**src/rtl/bip_pkg.sv**
```systemverilog
// -----------------------------------------------------------------------------
// bip_pkg
// Shared definitions for the BIP run controller and the BIP top level:
// host command codes, controller state encoding, default HALT opcode and the
// clogb2 helper used to size address buses from memory depths.
// -----------------------------------------------------------------------------
package bip_pkg;

  // Host command codes (2'b00 is a no-op)
  localparam logic [1:0] CMD_LOAD = 2'b01;
  localparam logic [1:0] CMD_RUN  = 2'b10;
  localparam logic [1:0] CMD_DUMP = 2'b11;

  typedef logic [2:0] state_t;

  localparam state_t ST_IDLE      = 3'd0;
  localparam state_t ST_LOAD      = 3'd1;
  localparam state_t ST_RUN_INIT  = 3'd2;
  localparam state_t ST_RUN       = 3'd3;
  localparam state_t ST_DUMP_RD   = 3'd4;
  localparam state_t ST_DUMP_WAIT = 3'd5;
  localparam state_t ST_DUMP_OUT  = 3'd6;

  localparam logic [4:0] HALT_OPCODE_DEFAULT = 5'b00000;

  // Number of bits needed to represent 'value' (clogb2(DEPTH-1) = address width)
  function automatic int clogb2(input int value);
    int v;
    int r;
    v = value;
    r = 0;
    while (v > 0) begin
      r++;
      v = v >> 1;
    end
    return r;
  endfunction

endpackage

```
**src/rtl/bip_cycle_counter.sv**
```systemverilog
// -----------------------------------------------------------------------------
// bip_cycle_counter
// Saturating cycle counter. Counts while i_en is high, holds at all-ones.
// Ports:
//   i_clk, i_rst   clock, asynchronous active-high reset
//   i_clr          synchronous clear (wins over i_en)
//   i_en           count enable
//   o_count        current count
//   o_sat          count is all-ones
// -----------------------------------------------------------------------------
module bip_cycle_counter #(
  parameter int NB_CYC = 32
) (
  input  logic              i_clk,
  input  logic              i_rst,
  input  logic              i_clr,
  input  logic              i_en,
  output logic [NB_CYC-1:0] o_count,
  output logic              o_sat
);

  logic [NB_CYC-1:0] r_count;
  logic              w_sat;

  assign w_sat = &r_count;

  always_ff @(posedge i_clk or posedge i_rst) begin
    if (i_rst) begin
      r_count <= '0;
    end else if (i_clr) begin
      r_count <= '0;
    end else if (i_en && !w_sat) begin
      r_count <= r_count + NB_CYC'(1);
    end
  end

  assign o_count = r_count;
  assign o_sat   = w_sat;

endmodule

```
**src/rtl/bip_run_controller.sv**
```systemverilog
// -----------------------------------------------------------------------------
// bip_run_controller
// Sequencer for the BIP processor: loads programs into program memory, runs
// the CPU until the HALT opcode (counting cycles), and dumps data memory over
// a valid/ready stream.
// Ports:
//   i_clk, i_rst                    clock, asynchronous active-high reset
//   i_cmd_valid/i_cmd/o_cmd_ready   host command (01 LOAD, 10 RUN, 11 DUMP)
//   i_abort                         return to IDLE from any busy state
//   i_dump_len                      number of words to dump
//   i_ld_valid/i_ld_data/i_ld_last/o_ld_ready   program load stream
//   o_pm_wr/o_pm_addr/o_pm_data     program memory write port
//   i_instruction                   program memory fetch output (HALT detect)
//   o_cpu_rst/o_cpu_en              CPU reset and clock enable
//   o_dm_sel/o_dm_rd/o_dm_addr      data memory read port (when o_dm_sel=1)
//   i_dm_data                       data memory read data (1-cycle latency)
//   o_dump_valid/o_dump_data/o_dump_last/i_dump_ready   dump stream
//   o_cycles/o_timeout              cycle count / saturation of last RUN
//   o_busy                          controller not in IDLE
// -----------------------------------------------------------------------------
module bip_run_controller
  import bip_pkg::*;
#(
  parameter int               NB_BITS        = 16,
  parameter int               INS_MEM_DEPTH  = 2048,
  parameter int               DATA_MEM_DEPTH = 2048,
  parameter int               NB_OPCODE      = 5,
  parameter logic [NB_OPCODE-1:0] HALT_OPCODE = NB_OPCODE'(HALT_OPCODE_DEFAULT),
  parameter int               NB_CYC         = 32,
  localparam int              AW_I           = clogb2(INS_MEM_DEPTH-1),
  localparam int              AW_D           = clogb2(DATA_MEM_DEPTH-1)
) (
  input  logic               i_clk,
  input  logic               i_rst,
  input  logic               i_cmd_valid,
  input  logic [1:0]         i_cmd,
  output logic               o_cmd_ready,
  input  logic               i_abort,
  input  logic [AW_D:0]      i_dump_len,
  input  logic               i_ld_valid,
  input  logic [NB_BITS-1:0] i_ld_data,
  input  logic               i_ld_last,
  output logic               o_ld_ready,
  output logic               o_pm_wr,
  output logic [AW_I-1:0]    o_pm_addr,
  output logic [NB_BITS-1:0] o_pm_data,
  input  logic [NB_BITS-1:0] i_instruction,
  output logic               o_cpu_rst,
  output logic               o_cpu_en,
  output logic               o_dm_sel,
  output logic               o_dm_rd,
  output logic [AW_D-1:0]    o_dm_addr,
  input  logic [NB_BITS-1:0] i_dm_data,
  output logic               o_dump_valid,
  output logic [NB_BITS-1:0] o_dump_data,
  output logic               o_dump_last,
  input  logic               i_dump_ready,
  output logic [NB_CYC-1:0]  o_cycles,
  output logic               o_timeout,
  output logic               o_busy
);

  state_t              r_state;
  state_t              w_state_nxt;
  logic [AW_I-1:0]     r_ld_addr;
  logic [AW_D-1:0]     r_dm_addr;
  logic [AW_D:0]       r_len;
  logic [NB_BITS-1:0]  r_dump_data;
  logic                r_timeout;

  logic                w_halt;
  logic                w_in_run;
  logic                w_cpu_en;
  logic                w_cmd_acc;
  logic                w_ld_acc;
  logic                w_ld_end;
  logic [AW_D:0]       w_len_clamped;
  logic                w_dump_vld;
  logic                w_dump_last;
  logic                w_dump_hs;
  logic                w_sat;
  logic [NB_CYC-1:0]   w_cycles;
  logic                w_unused_ins;

  // Only the opcode field of the fetched instruction matters here
  assign w_unused_ins = ^i_instruction[NB_BITS-NB_OPCODE-1:0];

  assign w_halt    = (i_instruction[NB_BITS-1 -: NB_OPCODE] == HALT_OPCODE);
  assign w_in_run  = (r_state == ST_RUN);
  assign w_cpu_en  = w_in_run & ~w_halt & ~i_abort;
  assign w_cmd_acc = (r_state == ST_IDLE) & i_cmd_valid;

  // Program load: the last address ends LOAD even without i_ld_last (no wrap)
  assign w_ld_acc = (r_state == ST_LOAD) & ~i_abort & i_ld_valid;
  assign w_ld_end = w_ld_acc & (i_ld_last | (r_ld_addr == AW_I'(INS_MEM_DEPTH-1)));

  assign w_len_clamped = (i_dump_len > (AW_D+1)'(DATA_MEM_DEPTH)) ?
                         (AW_D+1)'(DATA_MEM_DEPTH) : i_dump_len;

  assign w_dump_vld  = (r_state == ST_DUMP_OUT) & ~i_abort;
  assign w_dump_last = ({1'b0, r_dm_addr} == (r_len - (AW_D+1)'(1)));
  assign w_dump_hs   = w_dump_vld & i_dump_ready;

  bip_cycle_counter #(
    .NB_CYC (NB_CYC)
  ) u_cycle_counter (
    .i_clk   (i_clk),
    .i_rst   (i_rst),
    .i_clr   (r_state == ST_RUN_INIT),
    .i_en    (w_cpu_en),
    .o_count (w_cycles),
    .o_sat   (w_sat)
  );

  always_comb begin
    w_state_nxt = r_state;
    case (r_state)
      ST_IDLE: begin
        if (w_cmd_acc) begin
          case (i_cmd)
            CMD_LOAD: w_state_nxt = ST_LOAD;
            CMD_RUN:  w_state_nxt = ST_RUN_INIT;
            CMD_DUMP: w_state_nxt = (i_dump_len == '0) ? ST_IDLE : ST_DUMP_RD;
            default:  w_state_nxt = ST_IDLE;
          endcase
        end
      end
      ST_LOAD:      if (w_ld_end) w_state_nxt = ST_IDLE;
      ST_RUN_INIT:  w_state_nxt = ST_RUN;
      ST_RUN:       if (w_halt || w_sat) w_state_nxt = ST_IDLE;
      ST_DUMP_RD:   w_state_nxt = ST_DUMP_WAIT;
      ST_DUMP_WAIT: w_state_nxt = ST_DUMP_OUT;
      ST_DUMP_OUT:  if (w_dump_hs) w_state_nxt = w_dump_last ? ST_IDLE : ST_DUMP_RD;
      default:      w_state_nxt = ST_IDLE;
    endcase
    // Abort overrides every busy-state transition; IDLE keeps its handshake
    if (i_abort && (r_state != ST_IDLE)) w_state_nxt = ST_IDLE;
  end

  always_ff @(posedge i_clk or posedge i_rst) begin
    if (i_rst) begin
      r_state     <= ST_IDLE;
      r_ld_addr   <= '0;
      r_dm_addr   <= '0;
      r_len       <= '0;
      r_dump_data <= '0;
      r_timeout   <= 1'b0;
    end else begin
      r_state <= w_state_nxt;

      if (w_cmd_acc && (i_cmd == CMD_LOAD)) begin
        r_ld_addr <= '0;
      end else if (w_ld_acc) begin
        r_ld_addr <= r_ld_addr + AW_I'(1);
      end

      if (w_cmd_acc && (i_cmd == CMD_DUMP)) begin
        r_len     <= w_len_clamped;
        r_dm_addr <= '0;
      end else if (w_dump_hs && !w_dump_last) begin
        r_dm_addr <= r_dm_addr + AW_D'(1);
      end

      // Read data arrives one cycle after the DUMP_RD strobe
      if (r_state == ST_DUMP_WAIT) r_dump_data <= i_dm_data;

      if (r_state == ST_RUN_INIT) begin
        r_timeout <= 1'b0;
      end else if (w_in_run && w_sat && !i_abort) begin
        r_timeout <= 1'b1;
      end
    end
  end

  assign o_cmd_ready  = (r_state == ST_IDLE);
  assign o_ld_ready   = (r_state == ST_LOAD) & ~i_abort;
  assign o_pm_wr      = w_ld_acc;
  assign o_pm_addr    = r_ld_addr;
  assign o_pm_data    = i_ld_data;
  assign o_cpu_rst    = i_rst | (r_state == ST_LOAD) | (r_state == ST_RUN_INIT);
  assign o_cpu_en     = w_cpu_en;
  assign o_dm_sel     = (r_state == ST_DUMP_RD) | (r_state == ST_DUMP_WAIT) |
                        (r_state == ST_DUMP_OUT);
  assign o_dm_rd      = (r_state == ST_DUMP_RD) & ~i_abort;
  assign o_dm_addr    = r_dm_addr;
  assign o_dump_valid = w_dump_vld;
  assign o_dump_data  = r_dump_data;
  assign o_dump_last  = w_dump_vld & w_dump_last;
  assign o_cycles     = w_cycles;
  assign o_timeout    = r_timeout;
  assign o_busy       = (r_state != ST_IDLE);

endmodule

```
**config.mk**
```make
export PLATFORM = ihp-sg13g2
export DESIGN_NAME = bip_run_controller
export DESIGN_NICKNAME = d
export VERILOG_FILES = /design/src/rtl/bip_pkg.sv /design/src/rtl/bip_cycle_counter.sv /design/src/rtl/bip_run_controller.sv
export SDC_FILE = /design/constraint.sdc
export NUM_CORES = 1
export LEC_CHECK = 0
export BUFFER_PORTS_ARGS = -buffer_cell sg13g2_buf_2
export CORE_UTILIZATION = 55
export DETAILED_ROUTE_END_ITERATION = 8
export PLACE_DENSITY = 0.85
export REMOVE_ABC_BUFFERS = 1
export SLEW_MARGIN = 20
export SYNTH_ARGS = -nofsm -noshare
export SYNTH_HDL_FRONTEND = slang
export SYNTH_HIERARCHICAL = 1
export SYNTH_SLANG_ARGS = --single-unit
```
**constraint.sdc**
```tcl
create_clock -name i_clk -period 3.35 [get_ports i_clk]
set_clock_uncertainty 0.15 [all_clocks]
set_input_delay 0.5025 -clock i_clk [delete_from_list [all_inputs] [get_ports i_clk]]
set_output_delay 0.5025 -clock i_clk [all_outputs]
set_load 0.05 [all_outputs]
```
**ihp-sg13g2_excerpts/config.mk**
```make
# From ihp-sg13g2/config.mk (excerpt)
# A value set with ?= is a default, which the design's own settings replace.
export DONT_USE_CELLS += \
sg13g2_lgcp_1 \
sg13g2_sighold \
sg13g2_slgcp_1 \
sg13g2_dfrbp_2
export MIN_ROUTING_LAYER    ?= Metal2
export MAX_ROUTING_LAYER    ?= Metal5
```
**ihp-sg13g2_excerpts/tech.lef**
```lef
# From ihp-sg13g2/lef/sg13g2_tech.lef (excerpt)
LAYER Metal1
  TYPE ROUTING ;
  DIRECTION HORIZONTAL ;
  PITCH 0.42 ;
  WIDTH 0.16 ;
END Metal1
LAYER Metal2
  TYPE ROUTING ;
  DIRECTION VERTICAL ;
  PITCH 0.48 ;
  WIDTH 0.20 ;
END Metal2
LAYER Metal3
  TYPE ROUTING ;
  DIRECTION HORIZONTAL ;
  PITCH 0.42 ;
  WIDTH 0.20 ;
END Metal3
LAYER Metal4
  TYPE ROUTING ;
  DIRECTION VERTICAL ;
  PITCH 0.48 ;
  WIDTH 0.20 ;
END Metal4
LAYER Metal5
  TYPE ROUTING ;
  DIRECTION HORIZONTAL ;
  PITCH 0.42 ;
  WIDTH 0.20 ;
END Metal5
# From ihp-sg13g2/lef/sg13g2_stdcell.lef (excerpt)
SITE CoreSite
  CLASS CORE ;
  SIZE 0.48 BY 3.78 ;
END CoreSite
```
**ihp-sg13g2_excerpts/setRC.tcl**
```tcl
# From ihp-sg13g2/setRC.tcl (excerpt)
# kohm/um and pF/um, for estimates until the routed wires are extracted.
set_layer_rc -layer Metal2 -resistance 2.53519E-03 -capacitance 1.69121E-04
set_layer_rc -layer Metal3 -resistance 1.54329E-03 -capacitance 1.82832E-04
set_layer_rc -layer Metal4 -resistance 6.31424E-04 -capacitance 1.66454E-04
set_layer_rc -layer Metal5 -resistance 6.84051E-04 -capacitance 8.57431E-05
set_wire_rc -signal -resistance 2.07259E-03 -capacitance 1.73072E-04
set_wire_rc -clock -resistance 2.48603E-03 -capacitance 1.44812E-04
```
**ihp-sg13g2_excerpts/cells.lib**
```liberty
/* Excerpt of the cell library that the flow read, with its values unchanged. It holds, for a
   selection of cell families, the type with the most total area after synthesis (run 1). It also
   covers part of the worst setup path after layout (run 1). Some of that path's arcs have their
   delay table, with only the index points near the path's slews and loads. Of an arc's conditions,
   only those that set its delay on the path are kept. Everything else is left out. */
/* ihp-sg13g2/lib/sg13g2_stdcell_typ_1p20V_25C.lib */
library (sg13g2_stdcell_typ_1p20V_25C) {
  delay_model : table_lookup;
  capacitive_load_unit (1,pf);
  leakage_power_unit : "1pW";
  time_unit : "1ns";
  voltage_unit : "1V";
  input_threshold_pct_fall : 50;
  input_threshold_pct_rise : 50;
  nom_temperature : 25;
  nom_voltage : 1.2;
  output_threshold_pct_fall : 50;
  output_threshold_pct_rise : 50;
  slew_lower_threshold_pct_fall : 20;
  slew_lower_threshold_pct_rise : 20;
  slew_upper_threshold_pct_fall : 80;
  slew_upper_threshold_pct_rise : 80;
  operating_conditions (sg13g2_stdcell_typ_1p20V_25C) {
    process : 1;
    temperature : 25;
    voltage : 1.2;
  }
  lu_table_template (TIMING_DELAY_7x7ds1) {
    variable_1 : input_net_transition;
    variable_2 : total_output_net_capacitance;
  }
  cell (sg13g2_buf_2) {
    area : 9.072;
    pin (X) {
      direction : "output";
      function : "A";
      max_capacitance : 0.6;
      timing () {
        related_pin : "A";
        timing_sense : positive_unate;
        timing_type : combinational;
        cell_fall (TIMING_DELAY_7x7ds1) {
          index_1 ("0.0186, 0.0966");
          index_2 ("0.001, 0.0468");
          values ( \
            "0.0610477, 0.122568", \
            "0.0973287, 0.160149" \
          );
        }
      }
    }
    pin (A) {
      direction : "input";
      capacitance : 0.00261926;
    }
  }
  cell (sg13g2_dfrbpq_1) {
    area : 48.9888;
    cell_leakage_power : 510.516;
    pin (Q) {
      direction : "output";
      function : "IQ";
      max_capacitance : 0.3;
    }
    pin (CLK) {
      direction : "input";
      capacitance : 0.00276968;
    }
    pin (D) {
      direction : "input";
      capacitance : 0.00141962;
    }
    pin (RESET_B) {
      direction : "input";
      capacitance : 0.00508666;
    }
    ff (IQ,IQN) {
      clear : "RESET_B'";
      clocked_on : "CLK";
      next_state : "D";
    }
  }
  cell (sg13g2_inv_1) {
    area : 5.4432;
    pin (Y) {
      direction : "output";
      function : "!(A)";
      max_capacitance : 0.3;
      timing () {
        related_pin : "A";
        timing_sense : negative_unate;
        timing_type : combinational;
        cell_rise (TIMING_DELAY_7x7ds1) {
          index_1 ("0.0186, 0.0966");
          index_2 ("0.0234, 0.039, 0.0648");
          values ( \
            "0.0848969, 0.128137, 0.199515", \
            "0.127379, 0.172342, 0.243951" \
          );
        }
      }
    }
    pin (A) {
      direction : "input";
      capacitance : 0.00286745;
    }
  }
  cell (sg13g2_mux2_1) {
    area : 18.144;
    cell_leakage_power : 246.339;
    pin (X) {
      direction : "output";
      function : "(!S*A0)+(S*A1)";
      max_capacitance : 0.3;
      timing () {
        related_pin : "S";
        timing_sense : negative_unate;
        timing_type : combinational;
        when : "(A0 * !A1)";
        cell_fall (TIMING_DELAY_7x7ds1) {
          index_1 ("0.0966, 0.174, 0.3294");
          index_2 ("0.001, 0.0234");
          values ( \
            "0.171992, 0.237997", \
            "0.193266, 0.259153", \
            "0.223782, 0.289763" \
          );
        }
      }
    }
    pin (A0) {
      direction : "input";
      capacitance : 0.00278055;
    }
    pin (A1) {
      direction : "input";
      capacitance : 0.00288461;
    }
    pin (S) {
      direction : "input";
      capacitance : 0.00505031;
    }
  }
  cell (sg13g2_nand2_1) {
    area : 7.2576;
    pin (Y) {
      direction : "output";
      function : "!(A*B)";
      max_capacitance : 0.3;
      timing () {
        related_pin : "B";
        timing_sense : negative_unate;
        timing_type : combinational;
        cell_fall (TIMING_DELAY_7x7ds1) {
          index_1 ("0.0186, 0.0966, 0.174, 0.3294");
          index_2 ("0.001, 0.0234");
          values ( \
            "0.0350609, 0.128175", \
            "0.0596944, 0.16506", \
            "0.0739712, 0.196359", \
            "0.0923331, 0.247586" \
          );
        }
      }
    }
    pin (A) {
      direction : "input";
      capacitance : 0.00288593;
    }
    pin (B) {
      direction : "input";
      capacitance : 0.00297812;
    }
  }
  cell (sg13g2_nand3_1) {
    area : 9.072;
    pin (Y) {
      direction : "output";
      function : "!(A*B*C)";
      max_capacitance : 0.3;
      timing () {
        related_pin : "C";
        timing_sense : negative_unate;
        timing_type : combinational;
        cell_fall (TIMING_DELAY_7x7ds1) {
          index_1 ("0.0966, 0.174, 0.3294, 0.6408, 1.263");
          index_2 ("0.001, 0.0234");
          values ( \
            "0.0828929, 0.223763", \
            "0.099889, 0.250183", \
            "0.123249, 0.295429", \
            "0.153729, 0.37037", \
            "0.191117, 0.4857" \
          );
        }
      }
    }
    pin (A) {
      direction : "input";
      capacitance : 0.00287977;
    }
    pin (B) {
      direction : "input";
      capacitance : 0.00300949;
    }
    pin (C) {
      direction : "input";
      capacitance : 0.00297917;
    }
  }
  cell (sg13g2_nor2_1) {
    area : 7.2576;
    cell_leakage_power : 82.9235;
    pin (Y) {
      direction : "output";
      function : "!(A+B)";
      max_capacitance : 0.3;
    }
    pin (A) {
      direction : "input";
      capacitance : 0.00304068;
    }
    pin (B) {
      direction : "input";
      capacitance : 0.00291906;
    }
  }
  cell (sg13g2_nor3_1) {
    area : 9.072;
    pin (Y) {
      direction : "output";
      function : "!(A+B+C)";
      max_capacitance : 0.3;
      timing () {
        related_pin : "B";
        timing_sense : negative_unate;
        timing_type : combinational;
        cell_rise (TIMING_DELAY_7x7ds1) {
          index_1 ("0.0966, 0.174");
          index_2 ("0.001, 0.0234, 0.039");
          values ( \
            "0.0964829, 0.298894, 0.436026", \
            "0.112423, 0.325133, 0.462346" \
          );
        }
      }
      timing () {
        related_pin : "C";
        timing_sense : negative_unate;
        timing_type : combinational;
        cell_rise (TIMING_DELAY_7x7ds1) {
          index_1 ("0.0966, 0.174, 0.3294");
          index_2 ("0.001, 0.0234");
          values ( \
            "0.079928, 0.28532", \
            "0.0963977, 0.315647", \
            "0.11943, 0.375461" \
          );
        }
      }
    }
    pin (A) {
      direction : "input";
      capacitance : 0.00301098;
    }
    pin (B) {
      direction : "input";
      capacitance : 0.00302226;
    }
    pin (C) {
      direction : "input";
      capacitance : 0.00289876;
    }
  }
  cell (sg13g2_o21ai_1) {
    area : 9.072;
    cell_leakage_power : 126.64;
    pin (Y) {
      direction : "output";
      function : "!((A1+A2)*B1)";
      max_capacitance : 0.3;
    }
    pin (A1) {
      direction : "input";
      capacitance : 0.00337155;
    }
    pin (A2) {
      direction : "input";
      capacitance : 0.0033406;
    }
    pin (B1) {
      direction : "input";
      capacitance : 0.00320963;
    }
  }
}
```
### Cells and area after synthesis (run 1), for the excerpt's cell types

Cells by type:

| library cell | number | area (um^2) |
|---|---|---|
| dfrbpq_1 | 86 | 4213.0 |
| mux2_1 | 34 | 616.9 |
| o21ai_1 | 45 | 408.2 |
| nor2_1 | 56 | 406.4 |
| nand2_1 | 45 | 326.6 |
| nand3_1 | 29 | 263.1 |
| nor3_1 | 23 | 208.7 |
| inv_1 | 28 | 152.4 |
| buf_2 | 1 | 9.1 |
| types not in the excerpt (25) | 218 | 2382.2 |
| all cells | 565 | 8986.6 |

### Worst setup path after layout (run 1), arc by arc

Loads are pin plus wire capacitance. Wire resistance can move a delay away from a plain table lookup.

| launch | value |
|---|---|
| path type | input to register |
| arrival at the input port | 0.5025 ns |

Arc by arc:

| library cell | pins | transitions | wire delay to the input (ns) | slew at the input (ns) | fanout | output load (pF) | arc delay (ns) |
|---|---|---|---|---|---|---|---|
| buf_2 | A->X | fall->fall | 0.0001 | 0.0001 | 7 | 0.0302 | 0.0911 |
| inv_1 | A->Y | fall->rise | 0.0006 | 0.0577 | 6 | 0.0251 | 0.1108 |
| nand2_1 | B->Y | rise->fall | 0.0002 | 0.1098 | 3 | 0.0156 | 0.1325 |
| nor3_1 | B->Y | fall->rise | 0.0002 | 0.1055 | 6 | 0.0266 | 0.3302 |
| nand3_1 | C->Y | rise->fall | 0.0004 | 0.3566 | 4 | 0.0171 | 0.2525 |
| nor3_1 | C->Y | fall->rise | 0.0002 | 0.1901 | 3 | 0.0188 | 0.2762 |
| nand3_1 | C->Y | rise->fall | 0.0003 | 0.2777 | 4 | 0.0220 | 0.2700 |
| buf_1 | A->X | fall->fall | 0.0004 | 0.2213 | 8 | 0.0320 | 0.1922 |
| nor3_1 | C->Y | fall->rise | 0.0002 | 0.1064 | 1 | 0.0057 | 0.1251 |
| mux2_1 | S->X | rise->fall | 0.0000 | 0.1328 | 1 | 0.0018 | 0.1842 |

| end of the path | value |
|---|---|
| data arrival time | 2.4699 ns |
| required time | 3.4160 ns |
| setup slack | 0.9461 ns |

==> results by group, run 1 <==
Run status
  • Status: finished, violations left
  • Failing checks: fanout limit

Hold path
  • Hold endpoint: u_cycle_counter/o_count[24]$_DFFE_PP0P_
  • Worst hold stages: 2
  • Worst hold start: u_cycle_counter/o_count[24]$_DFFE_PP0P_
  • Min-delay worst type: reg -> reg

Global route
  • Largest net degree at the start of global routing: 17
  • First-pass GRT wire length: 29.8 mm
  • Gr ovfl total: 0
  • Tot GR Track Use: 0.0968
  • Vias in the first global route: ~4,600
  • Initial antenna violation count: 0

Place
  • IO buf count: 122
  • Final HPWL DP: ~15 mm
  • Place WS: 703 ps
  • Gpl congestion: 0.518

Die
  • Die area: between 20,000 and 30,000 um2
  • IO Pins: 166
  • Initial core utilization: 0.566
  • Num rows: 33
  • Die width: approximately 160 um
  • Die Height: 163 um
  • Tapcell Cnt: 0
  • Core area: about 16,000 um2

Synthesis
  • Syn_area_per_cell: between 15 and 20 um2
  • Sequential area share after synthesis: 0.469
  • Unique cell type count in the Yosys netlist: 34
  • Seq cells post-synth: between 80 and 90
  • Post-Synthesis Cell Area: 8990 um2
  • Warnings, synthesis: 4
  • Prevailing post-synth register cell: dfrbpq_1
  • Synthesized instance count: about 570

Power
  • Pwr Density: around 310 nW/um2
  • Worst vdd ir: roughly 0.0056 V
  • Static Leak: 397 nW

Finish
  • N_diodes: 0
  • Share of cells above drive strength 1: 0.206
  • Most common cell after layout, fill and taps aside: buf_2
  • Area delta synth->final: 16.7%
  • Nets: 775
  • Most frequent cells in the layout: buf_2, dfrbpq_1, nor2_1, nand2_1, o21ai_1

Worst setup path
  • CP max-delay cell: nor3_1
  • Cell mode on critical path: nor3_1
  • Critical Path AT: approximately 2500 ps
  • Slowest cell delay on critical path: 330 ps
  • Reg2reg path depth: 9
  • Reg2reg setup slack: about 1100 ps
  • Critical path class: in -> reg
  • Reg2Reg Launch Point: r_state[2]$_DFFE_PP0P_
  • CP required: roughly 3400 ps
  • CP Capture Type: register
  • CP startpoint kind: input port
  • Crit path max fanout: 8
  • Crit-path cells: buf_2 > inv_1 > nand2_1 > nor3_1 > nand3_1 > nor3_1 > nand3_1 > buf_1 > nor3_1 > mux2_1
  • Critical R2R Capture: u_cycle_counter/o_count[21]$_DFFE_PP0P_

Timing
  • Tightest Pin Transition: 464 ps
  • Fmax: just over 400 MHz
  • Rel. slew slack: 0.815
  • Final Cycle Share: 0.718
  • Hold Vio Cnt, Final: 0
  • Unrepaired setup endpoints after global routing: no
  • Setup WS post-layout: between 900 and 1000 ps
  • Total negative slack: 0 ps
  • Pins over their fanout limit: 1
  • Post-route minimum period: roughly 2400 ps
  • # setup viols final: 0
  • Final count of pins violating max slew: 0

Clock tree
  • CTS tree: done
  • Setup bufs post-CTS: 0
  • Resized Gates After CTS: 0
  • Clock latency on the worst-skew pair: about 340 ps
  • Clk slew on worst S/H paths: 30 ps
  • H-tree depth: 4
  • CTS Sinks: between 80 and 90
  • CTS root buf: buf_4
  • Cts bufs inserted: 17
  • Hold_buf cts: 0
  • CTS Buffer Depth: 2

Drt
  • Via count: ~4,600
  • Routed Antenna Nets: 0
  • DRC violations left: 0
  • Avg WL per Cell: ~26 um
  • Via-per-instance ratio: ~6.5
  • Initial DRC count: 362
  • Drt pass-1 iters: 5
  • Drt total wl: roughly 19 mm

Flow run
  • Max cap viols: 0
==> layout make-up <==
class | count | area (um2)
clock inverters | 10 | 54.4
repair buffers | 158 | 1370
multi-input cells | 415 | 4300
flip-flops and latches | 86 | 4210
fillers | 782 | 5380
inverters | 28 | 152
clock buffers | 17 | 392
==> metrics by stage <==
stage / total power, mW / util / area [um2] / std cells / hold slack, ps
6_report: 3.29 / 0.661 / 10500 / 714 / 152
5_1_grt: 3.43 / 0.661 / 10500 / 714 / 167
4_1_cts: 3.29 / 0.661 / 10500 / 714 / 157
3_5_place_dp: 2.66 / 0.633 / 10000 / 687 / 147
3_3_place_gp: 2.62 / 0.633 / 10000 / 687 / 143
2_1_floorplan: 2.38 / - / 8670 / 529 / 131
==> critical path, delay by kind of cell <==
kind | cells | cell delay [ps]
and+or+nand+nor | 6 | 1390
muxes | 1 | 180
buffers and inverters | 3 | 390
==> how the worst max path moves through the flow <==
stage                               startpoint                                      end  cells past startpoint
after floorplan                        i_abort  u_cycle_counter/o_count[21]$_DFFE_PP0P_                      8
after global placement                 i_abort  u_cycle_counter/o_count[21]$_DFFE_PP0P_                     10
after detailed placement               i_abort  u_cycle_counter/o_count[21]$_DFFE_PP0P_                     10
after CTS                 r_len[2]$_DFFE_PP0P_                              o_dump_last                      7
after global routing                   i_abort  u_cycle_counter/o_count[21]$_DFFE_PP0P_                     10
final                                  i_abort  u_cycle_counter/o_count[21]$_DFFE_PP0P_                     10
==> routing by layer <==
| metal | routed length (um) | track usage |
|---|---|---|
| Metal2 | 10800 | 0.268 |
| Metal5 | 0 | 0 |
| Metal4 | 637 | 0 |
| Metal3 | 7320 | 0.134 |
==> flip-flops by register name, summed over array words and instances (netlist names) <==
name,cells
o_pm_addr,11
r_state,3
u_cycle_counter/o_count,32
o_dump_data,16
o_dm_addr,11
r_len,12
o_timeout,1
==> where the power goes <==
part           internal, mW  switching (mW)  total, mW
Sequential             1.65           0.101       1.75
Clock                 0.369           0.266      0.635
Combinational         0.315           0.587      0.902
Total                  2.33           0.954       3.29
==> cell usage after synthesis, types with 8 or more instances <==
cell type | count | area share
a21oi_1 | 38 | 0.038
and3_1 | 8 | 0.011
and2_1 | 13 | 0.013
nand2_1 | 45 | 0.036
nor3_1 | 23 | 0.023
inv_1 | 28 | 0.017
nor4_1 | 12 | 0.015
xor2_1 | 11 | 0.018
mux2_1 | 34 | 0.069
nor2b_1 | 20 | 0.020
and4_1 | 12 | 0.019
nand2b_1 | 8 | 0.0081
buf_1 | 30 | 0.024
dfrbpq_1 | 86 | 0.47
nand3_1 | 29 | 0.029
xnor2_1 | 9 | 0.015
nor2_1 | 56 | 0.045
o21ai_1 | 45 | 0.045
or3_1 | 11 | 0.016
nand4_1 | 16 | 0.019
==> cell families (layout without fill, tap and decap cells) <==
| logic type | Yosys count | count (layout) | synth area share |
|---|---|---|---|
| compound gates | 89 | 89 | 0.0921 |
| buf+inv | 64 | 213 | 0.0523 |
| simple gates | 272 | 272 | 0.286 |
| flops | 86 | 86 | 0.469 |
| mux | 34 | 34 | 0.0686 |
| xor+xnor | 20 | 20 | 0.0323 |
Power figures use the tool's default switching activity.
==> run 2: changes to the inputs <==
--- a/config.mk
+++ b/config.mk
@@ -6,9 +6,9 @@
 export NUM_CORES = 1
 export LEC_CHECK = 0
 export BUFFER_PORTS_ARGS = -buffer_cell sg13g2_buf_2
-export CORE_UTILIZATION = 55
+export CORE_UTILIZATION = 53
 export DETAILED_ROUTE_END_ITERATION = 8
-export PLACE_DENSITY = 0.85
+export PLACE_DENSITY = 0.82
 export REMOVE_ABC_BUFFERS = 1
 export SLEW_MARGIN = 20
 export SYNTH_ARGS = -nofsm -noshare
==> constraint.sdc (replaced) <==
create_clock -name i_clk -period 2.25 [get_ports i_clk]
set_clock_uncertainty 0.15 [all_clocks]
set_input_delay 0.3375 -clock i_clk [delete_from_list [all_inputs] [get_ports i_clk]]
set_output_delay 0.3375 -clock i_clk [all_outputs]
set_load 0.05 [all_outputs]
==> results by group, run 2 (same netlist as run 1, synthesis figures left out) <==
Flow run
  • Max cap viols: 0 (unchanged)

Timing
  • Final Cycle Share: 0.960
  • Final count of pins violating max slew: 0 (unchanged)
  • Rel. slew slack: 0.863 (+0.0479)
  • Tightest Pin Transition: 344 ps (-120 ps)
  • # setup viols final: 0 (unchanged)
  • Pins over their fanout limit: 1 (unchanged)
  • Setup WS post-layout: 89.3 ps (-857 ps)
  • Fmax: 463 MHz
  • Hold Vio Cnt, Final: 0 (unchanged)
  • Post-route minimum period: 2160 ps

Clock tree
  • CTS Buffer Depth: 2 (unchanged)
  • Clk slew on worst S/H paths: 30 ps (about the same)
  • CTS tree: done
  • H-tree depth: 4 (unchanged)
  • CTS root buf: buf_4
  • CTS Sinks: 86 (unchanged)
  • Cts bufs inserted: 17 (unchanged)
  • Clock latency on the worst-skew pair: 330 ps (about the same)

Place
  • Place WS: 178 ps (-525 ps)
  • IO buf count: 122 (unchanged)
  • Final HPWL DP: 15.3 mm (+3.0%)
  • Cell Area, Placed: 10,100 um2 (+0.72%)
  • Gpl congestion: 0.519 (+0.27%)

Drt
  • Drt pass-1 iters: 4 (-1)
  • DRC violations left: 0 (unchanged)
  • Via count: 4,698 (+1.6%)
  • Routed Antenna Nets: 0 (unchanged)
  • Via-per-instance ratio: 6.48 (about the same)
  • Drt total wl: 19.3 mm (+2.6%)
  • Initial DRC count: 337 (-6.9%)
  • Avg WL per Cell: 26.6 um (+1.0%)

Worst setup path
  • CP required: 1760 ps (-1660 ps)
  • Reg2Reg Launch Point: r_len[2]$_DFFE_PP0P_
  • Critical path class: reg -> out
  • CP Capture Type: primary output
  • CP startpoint kind: register
  • Reg2reg setup slack: 260 ps (-800 ps)
  • Critical Path AT: 1670 ps (-800 ps)
  • Worst Setup SP: r_len[2]$_DFFE_PP0P_
  • Crit path max fanout: 7 (-1)

Power
  • Pwr Density: 465 nW/um2 (+48%)
  • Worst vdd ir: 0.00584 V (+3.6%)
  • Static Leak: 439 nW (+11%)

Finish
  • Most common cell after layout, fill and taps aside: buf_2
  • Fill cell count: 853 (+9.1%)
  • Area delta synth->final: 17.6%
  • Nets: 786 (+1.4%)
  • Post-layout util: 0.635 (-0.0260)
  • Finished Cell Area: 10,600 um2 (+0.85%)
  • N_diodes: 0 (unchanged)
  • Share of cells above drive strength 1: 0.206 (-0.000365)
  • Max reg flops: 32 (unchanged)
  • Multi-input logic area: 4300 um2 (unchanged)
  • Reg area: 4220 um2 (about the same)
  • Most frequent cells in the layout: buf_2, dfrbpq_1, nor2_1, buf_1

Global route
  • Vias in the first global route: 4,535 (-0.33%)
  • Initial antenna violation count: 0 (unchanged)
  • Tot GR Track Use: 0.0944 (-0.00238)
  • Largest net degree at the start of global routing: 17 (unchanged)
  • Gr ovfl total: 0 (unchanged)
  • First-pass GRT wire length: 29.7 mm (-0.29%)

Die
  • Initial core utilization: 0.540 (-0.0268)
  • Tapcell Cnt: 0 (unchanged)
  • Num rows: 34 (+3.0%)
  • Die Height: 165 um (+1.5%)
  • IO Pins: 166 (unchanged)
  • Core area: 16,700 um2 (+5.0%)
  • Die width: 165 um (+1.5%)
  • Die area: 27,300 um2 (+3.0%)

Run status
  • Status: finished, violations left
  • Failing checks: fanout limit

Hold path
  • Worst hold start: i_dump_len[6]
  • Min-delay worst type: in -> reg
-- run 2: cell types whose count changed in the layout (fill, tap and decap cells not counted) --
cell,before,now
dfrbpq_2,0,2
dfrbpq_1,86,84
buf_1,36,47
buf_2,122,121
buf_4,1,2
-- run 2: final timing paths --
| path | to | depth (start not counted) |
|---|---|---|
| worst max-delay path | o_dump_last | 7 |
| worst min-delay path | r_len[6]$_DFFE_PP0P_ | 3 |
| worst max register to register | o_dm_addr[9]$_DFFE_PP0P_ | 8 |
| worst min register to register | u_cycle_counter/o_count[24]$_DFFE_PP0P_ | 2 |
| max in group asynchronous | r_len[6]$_DFFE_PP0P_ | 4 |
| min in group asynchronous | r_state[0]$_DFFE_PP0P_ | 2 |
-- run 2: report_power, final --
| group | switching [mW] | internal [mW] | total [mW] |
|---|---|---|---|
| clock | 0.405 | 0.549 | 0.955 |
| combinational | 0.876 | 0.475 | 1.35 |
| sequential | 0.155 | 2.46 | 2.61 |
| total | 1.44 | 3.48 | 4.92 |
-- run 2: critical path, stage by stage, from the launching register on --
cell,delay (ps)
dfrbpq_1,240
nor4_2,240
and3_1,190
nor2b_1,140
nor2_1,60
nor4_1,160
and3_1,170
buf_4,130
-- run 2: per-stage QoR --
| stage | TNS [ps] | std cells | total power, mW | hold WS, ps |
|---|---|---|---|---|
| finish | 0 | 725 | 4.92 | 39.4 |
| global route | -18.3 | 725 | 5.11 | 11.7 |
| CTS | 0 | 724 | 4.92 | 25.6 |
| detailed placement | 0 | 697 | 3.97 | 153 |
| global placement | 0 | 697 | 3.91 | 142 |
| floorplan | -4520 | 529 | 3.55 | 131 |
-- run 2: final cells by class --
cell class,instances,area share
inverter,28,0.0144
timing repair buffer,169,0.137
clock buffer,17,0.0371
clock inverter,10,0.00515
multi-input combinational,415,0.407
sequential,86,0.399
-- run 2: metal layers --
layer	global-route usage	up-vias	routed length [um]
Metal5	0	-	20
Metal4	0.00135	2	780
Metal3	0.128	162	7530
Metal2	0.263	2189	11000
Metal1	-	2345	-
-- run 2: repair_timing --
| action | 4_1_cts | 5_1_grt |
|---|---|---|
| hold buffers | 0 | 0 |
| setup buffers | 0 | 1 |
| gates resized for setup | 0 | 3 |
| setup endpoints to repair | 0 | 1 |
==> run 3: changes to the inputs <==
--- a/config.mk
+++ b/config.mk
@@ -5,7 +5,7 @@
 export SDC_FILE = /design/constraint.sdc
 export NUM_CORES = 1
 export LEC_CHECK = 0
-export BUFFER_PORTS_ARGS = -buffer_cell sg13g2_buf_2
+export BUFFER_PORTS_ARGS = -buffer_cell sg13g2_buf_4
 export CORE_UTILIZATION = 53
 export DETAILED_ROUTE_END_ITERATION = 8
 export PLACE_DENSITY = 0.82
@@ -13,5 +13,4 @@
 export SLEW_MARGIN = 20
 export SYNTH_ARGS = -nofsm -noshare
 export SYNTH_HDL_FRONTEND = slang
-export SYNTH_HIERARCHICAL = 1
 export SYNTH_SLANG_ARGS = --single-unit
==> results by group, run 3 <==
Worst setup path
  • Reg2reg setup slack: 170 ps (-90 ps)
  • CP Capture Type: primary output
  • Crit path capture: o_dump_last
  • Worst Setup SP: r_len[1]$_DFFE_PP0P_
  • CP required: 1760 ps (about the same)
  • CP startpoint kind: register
  • Reg2reg path depth: 11 (+3)
  • Crit path max fanout: 6 (-1)
  • Critical path class: reg -> out
  • Critical R2R Capture: o_dm_addr[9]$_DFFE_PP0P_
  • Critical Path AT: 1690 ps (+20 ps)
  • Reg2Reg Launch Point: r_len[1]$_DFFE_PP0P_

Die
  • Die width: 165 um (-0.17%)
  • Die area: 27,200 um2 (-0.33%)
  • IO Pins: 166 (unchanged)
  • Die Height: 165 um (-0.17%)
  • Tapcell Cnt: 0 (unchanged)
  • Core area: 16,700 um2 (unchanged)
  • Num rows: 34 (unchanged)
  • Initial core utilization: 0.537 (-0.00229)

Run status
  • Failing checks: fanout limit
  • Status: finished, violations left

Clock tree
  • CTS root buf: buf_4
  • H-tree depth: 4 (unchanged)
  • CTS Sinks: 86 (unchanged)
  • Clock latency on the worst-skew pair: 330 ps (about the same)
  • CTS Buffer Depth: 2 (unchanged)
  • Clk slew on worst S/H paths: 30 ps (about the same)
  • Hold_buf cts: 0 (unchanged)
  • Cts bufs inserted: 17 (unchanged)
  • CTS tree: done

Flow run
  • Max cap viols: 0 (unchanged)

Timing
  • Rel. slew slack: 0.859 (-0.00377)
  • Pins over their fanout limit: 1 (unchanged)
  • Hold Vio Cnt, Final: 0 (unchanged)
  • Fmax: 459 MHz (-0.83%)
  • Final count of pins violating max slew: 0 (unchanged)
  • Worst Hold Slack: 35.5 ps (-3.90 ps)
  • Post-route minimum period: 2180 ps (+18.0 ps)
  • Final Cycle Share: 0.968 (+0.00802)
  • # setup viols final: 0 (unchanged)
  • Tightest Pin Transition: 353 ps (+9.47 ps)
  • Total negative slack: 0 ps (unchanged)

Power
  • Clock share of power: 0.176 (-0.018)
  • Switch Pwr: 1.57 mW (+9.0%)
  • Sequential Power Share: 0.510 (-0.021)
  • Static Leak: 432 nW (-1.7%)
  • Overall Power: 5.35 mW (+8.7%)
  • Worst vdd ir: 0.0122 V (+110%)
  • Pwr Density: 483 nW/um2 (+3.9%)
  • Net Sw Frac: 0.293 (+0.000889)
  • P_int: 3.78 mW (+8.6%)
  • Comb power frac: 0.313 (+0.038)

Drt
  • Via count: 4,505 (-4.1%)
  • Avg WL per Cell: 26.8 um (+0.54%)
  • Via-per-instance ratio: 6.37 (-1.7%)
  • Initial DRC count: 276 (-18%)
  • Routed Antenna Nets: 0 (unchanged)
  • Drt pass-1 iters: 4 (unchanged)
  • DRC violations left: 0 (unchanged)
  • Drt total wl: 18.9 mm (-2.0%)

Finish
  • Share of cells above drive strength 1: 0.223 (+0.0180)
  • Reg area: 4220 um2 (+0.13%)
  • Max reg flops: 32 (unchanged)
  • Layout Cells excl Fill: 707 (-2.5%)
  • Most common cell after layout, fill and taps aside: buf_4
  • Nets: 768 (-2.3%)
  • Multi-input logic area: 4110 um2 (-4.5%)
  • Most frequent cells in the layout: buf_4, dfrbpq_1, o21ai_1, buf_1, nand2_1
  • Area delta synth->final: 23.6%
  • N_diodes: 0 (unchanged)
  • Fill cell count: 799 (-6.3%)

Global route
  • Vias in the first global route: 4,460 (-1.7%)
  • Gr ovfl total: 0 (unchanged)
  • Largest net degree at the start of global routing: 17 (unchanged)
  • First-pass GRT wire length: 29.7 mm (about the same)
  • Initial antenna violation count: 0 (unchanged)
  • Tot GR Track Use: 0.0947 (+0.000332)

Place
  • IO buf count: 122 (unchanged)
  • Gpl congestion: 0.513 (-1.1%)
  • Placed insts: 672 (-3.6%)
  • Final HPWL DP: 14.8 mm (-3.1%)

Synthesis
  • Prevailing post-synth register cell: dfrbpq_1
  • Area leader, netlist: dfrbpq_1
  • Commonest cells post-synth: dfrbpq_1, o21ai_1, nand2_1
  • Synthesized instance count: 559 (-1.1%)
  • Sequential area share after synthesis: 0.471 (+0.00200)
  • Syn_area_per_cell: 16.0 um2 (+0.64%)
  • Top-area cell type share of the netlist area: 0.471 (+0.00200)
  • Count leader, synth: dfrbpq_1
  • Post-Synthesis Cell Area: 8950 um2 (-0.42%)
  • Area contributors post-synth: dfrbpq_1, o21ai_1, mux2_1
  • Warnings, synthesis: 1 (-3)
  • Unique cell type count in the Yosys netlist: 33 (-2.9%)
  • Seq cells post-synth: 86 (unchanged)

Hold path
  • Worst hold start: i_dump_len[11]
  • Min-delay worst type: in -> reg
  • Worst hold stages: 3 (unchanged)
==> run 3: changes by cell type after synthesis, sizes merged, moves of 11 or more <==
cell / change
o21ai: +23
buf: +18
nor2b: -18
nand2b: +17
mux2: -13
nor2: -13
nor3: -11
==> run 3: kinds of logic after synthesis <==
logic type,count (synthesis),synth area share
simple gates,236,0.247
xor+xnor,27,0.0438
compound gates,115,0.122
mux,21,0.0426
flops,86,0.471
buf+inv,74,0.0738
==> run 3: worst min path at each step <==
stage / endpoint / slack [ps]
final: r_len[11]$_DFFE_PP0P_ / 40
after floorplan: r_len[10]$_DFFE_PP0P_ / 120
after global routing: r_len[4]$_DFFE_PP0P_ / 1
after detailed placement: o_timeout$_DFFE_PP0P_ / 150
after global placement: r_len[10]$_DFFE_PP0P_ / 140
after CTS: r_len[4]$_DFFE_PP0P_ / 20
==> run 3: power by group through the flow <==
stage                     Clock, mW  Sequential (mW)  Combinational [mW]
after floorplan                   0             3.01               0.746
after global placement            0             2.72                1.55
after detailed placement          0             2.73                1.60
after CTS                     0.961             2.72                1.62
after global routing           1.02             2.76                1.78
final                         0.943             2.73                1.67
==> run 3: critical path, stage by stage, from the launching register on <==
cell      delay (ps)
dfrbpq_2         220
or3_1            200
nor4_1           170
xnor2_1          130
and4_1           180
and4_2           230
and2_1           130
buf_8            100
==> run 3: per-stage QoR <==
stage               utilization  area [um2]  worst slack [ps]
global placement          0.630       10500               278
global route              0.664       11100             -34.9
floorplan                     -        8400              66.6
detailed placement        0.630       10500               182
finish                    0.664       11100              71.3
CTS                       0.658       11000              6.66
==> run 3: cell type report <==
type	instances	share of cell area
timing repair buffer	175	0.196
multi-input combinational	399	0.372
inverter	20	0.00985
clock buffer	17	0.0354
sequential	86	0.382
clock inverter	10	0.00492
==> run 3: repair_timing <==
| item | 4_1_cts | 5_1_grt |
|---|---|---|
| resized for setup | 5 | 6 |
| setup buffers | 0 | 8 |
| hold endpoints to repair | 0 | 0 |
| endpoints found under the setup margin | 1 | 1 |
| pin swaps | 3 | 5 |
==> run 3: layer usage <==
layer	wire, um	up-vias	part of all wire	global-route usage
Metal1	-	2277	-	-
Metal2	10300	2096	0.55	0.255
Metal3	7840	130	0.41	0.136
Metal4	717	2	0.038	0.00102
Metal5	18	-	0.00095	0
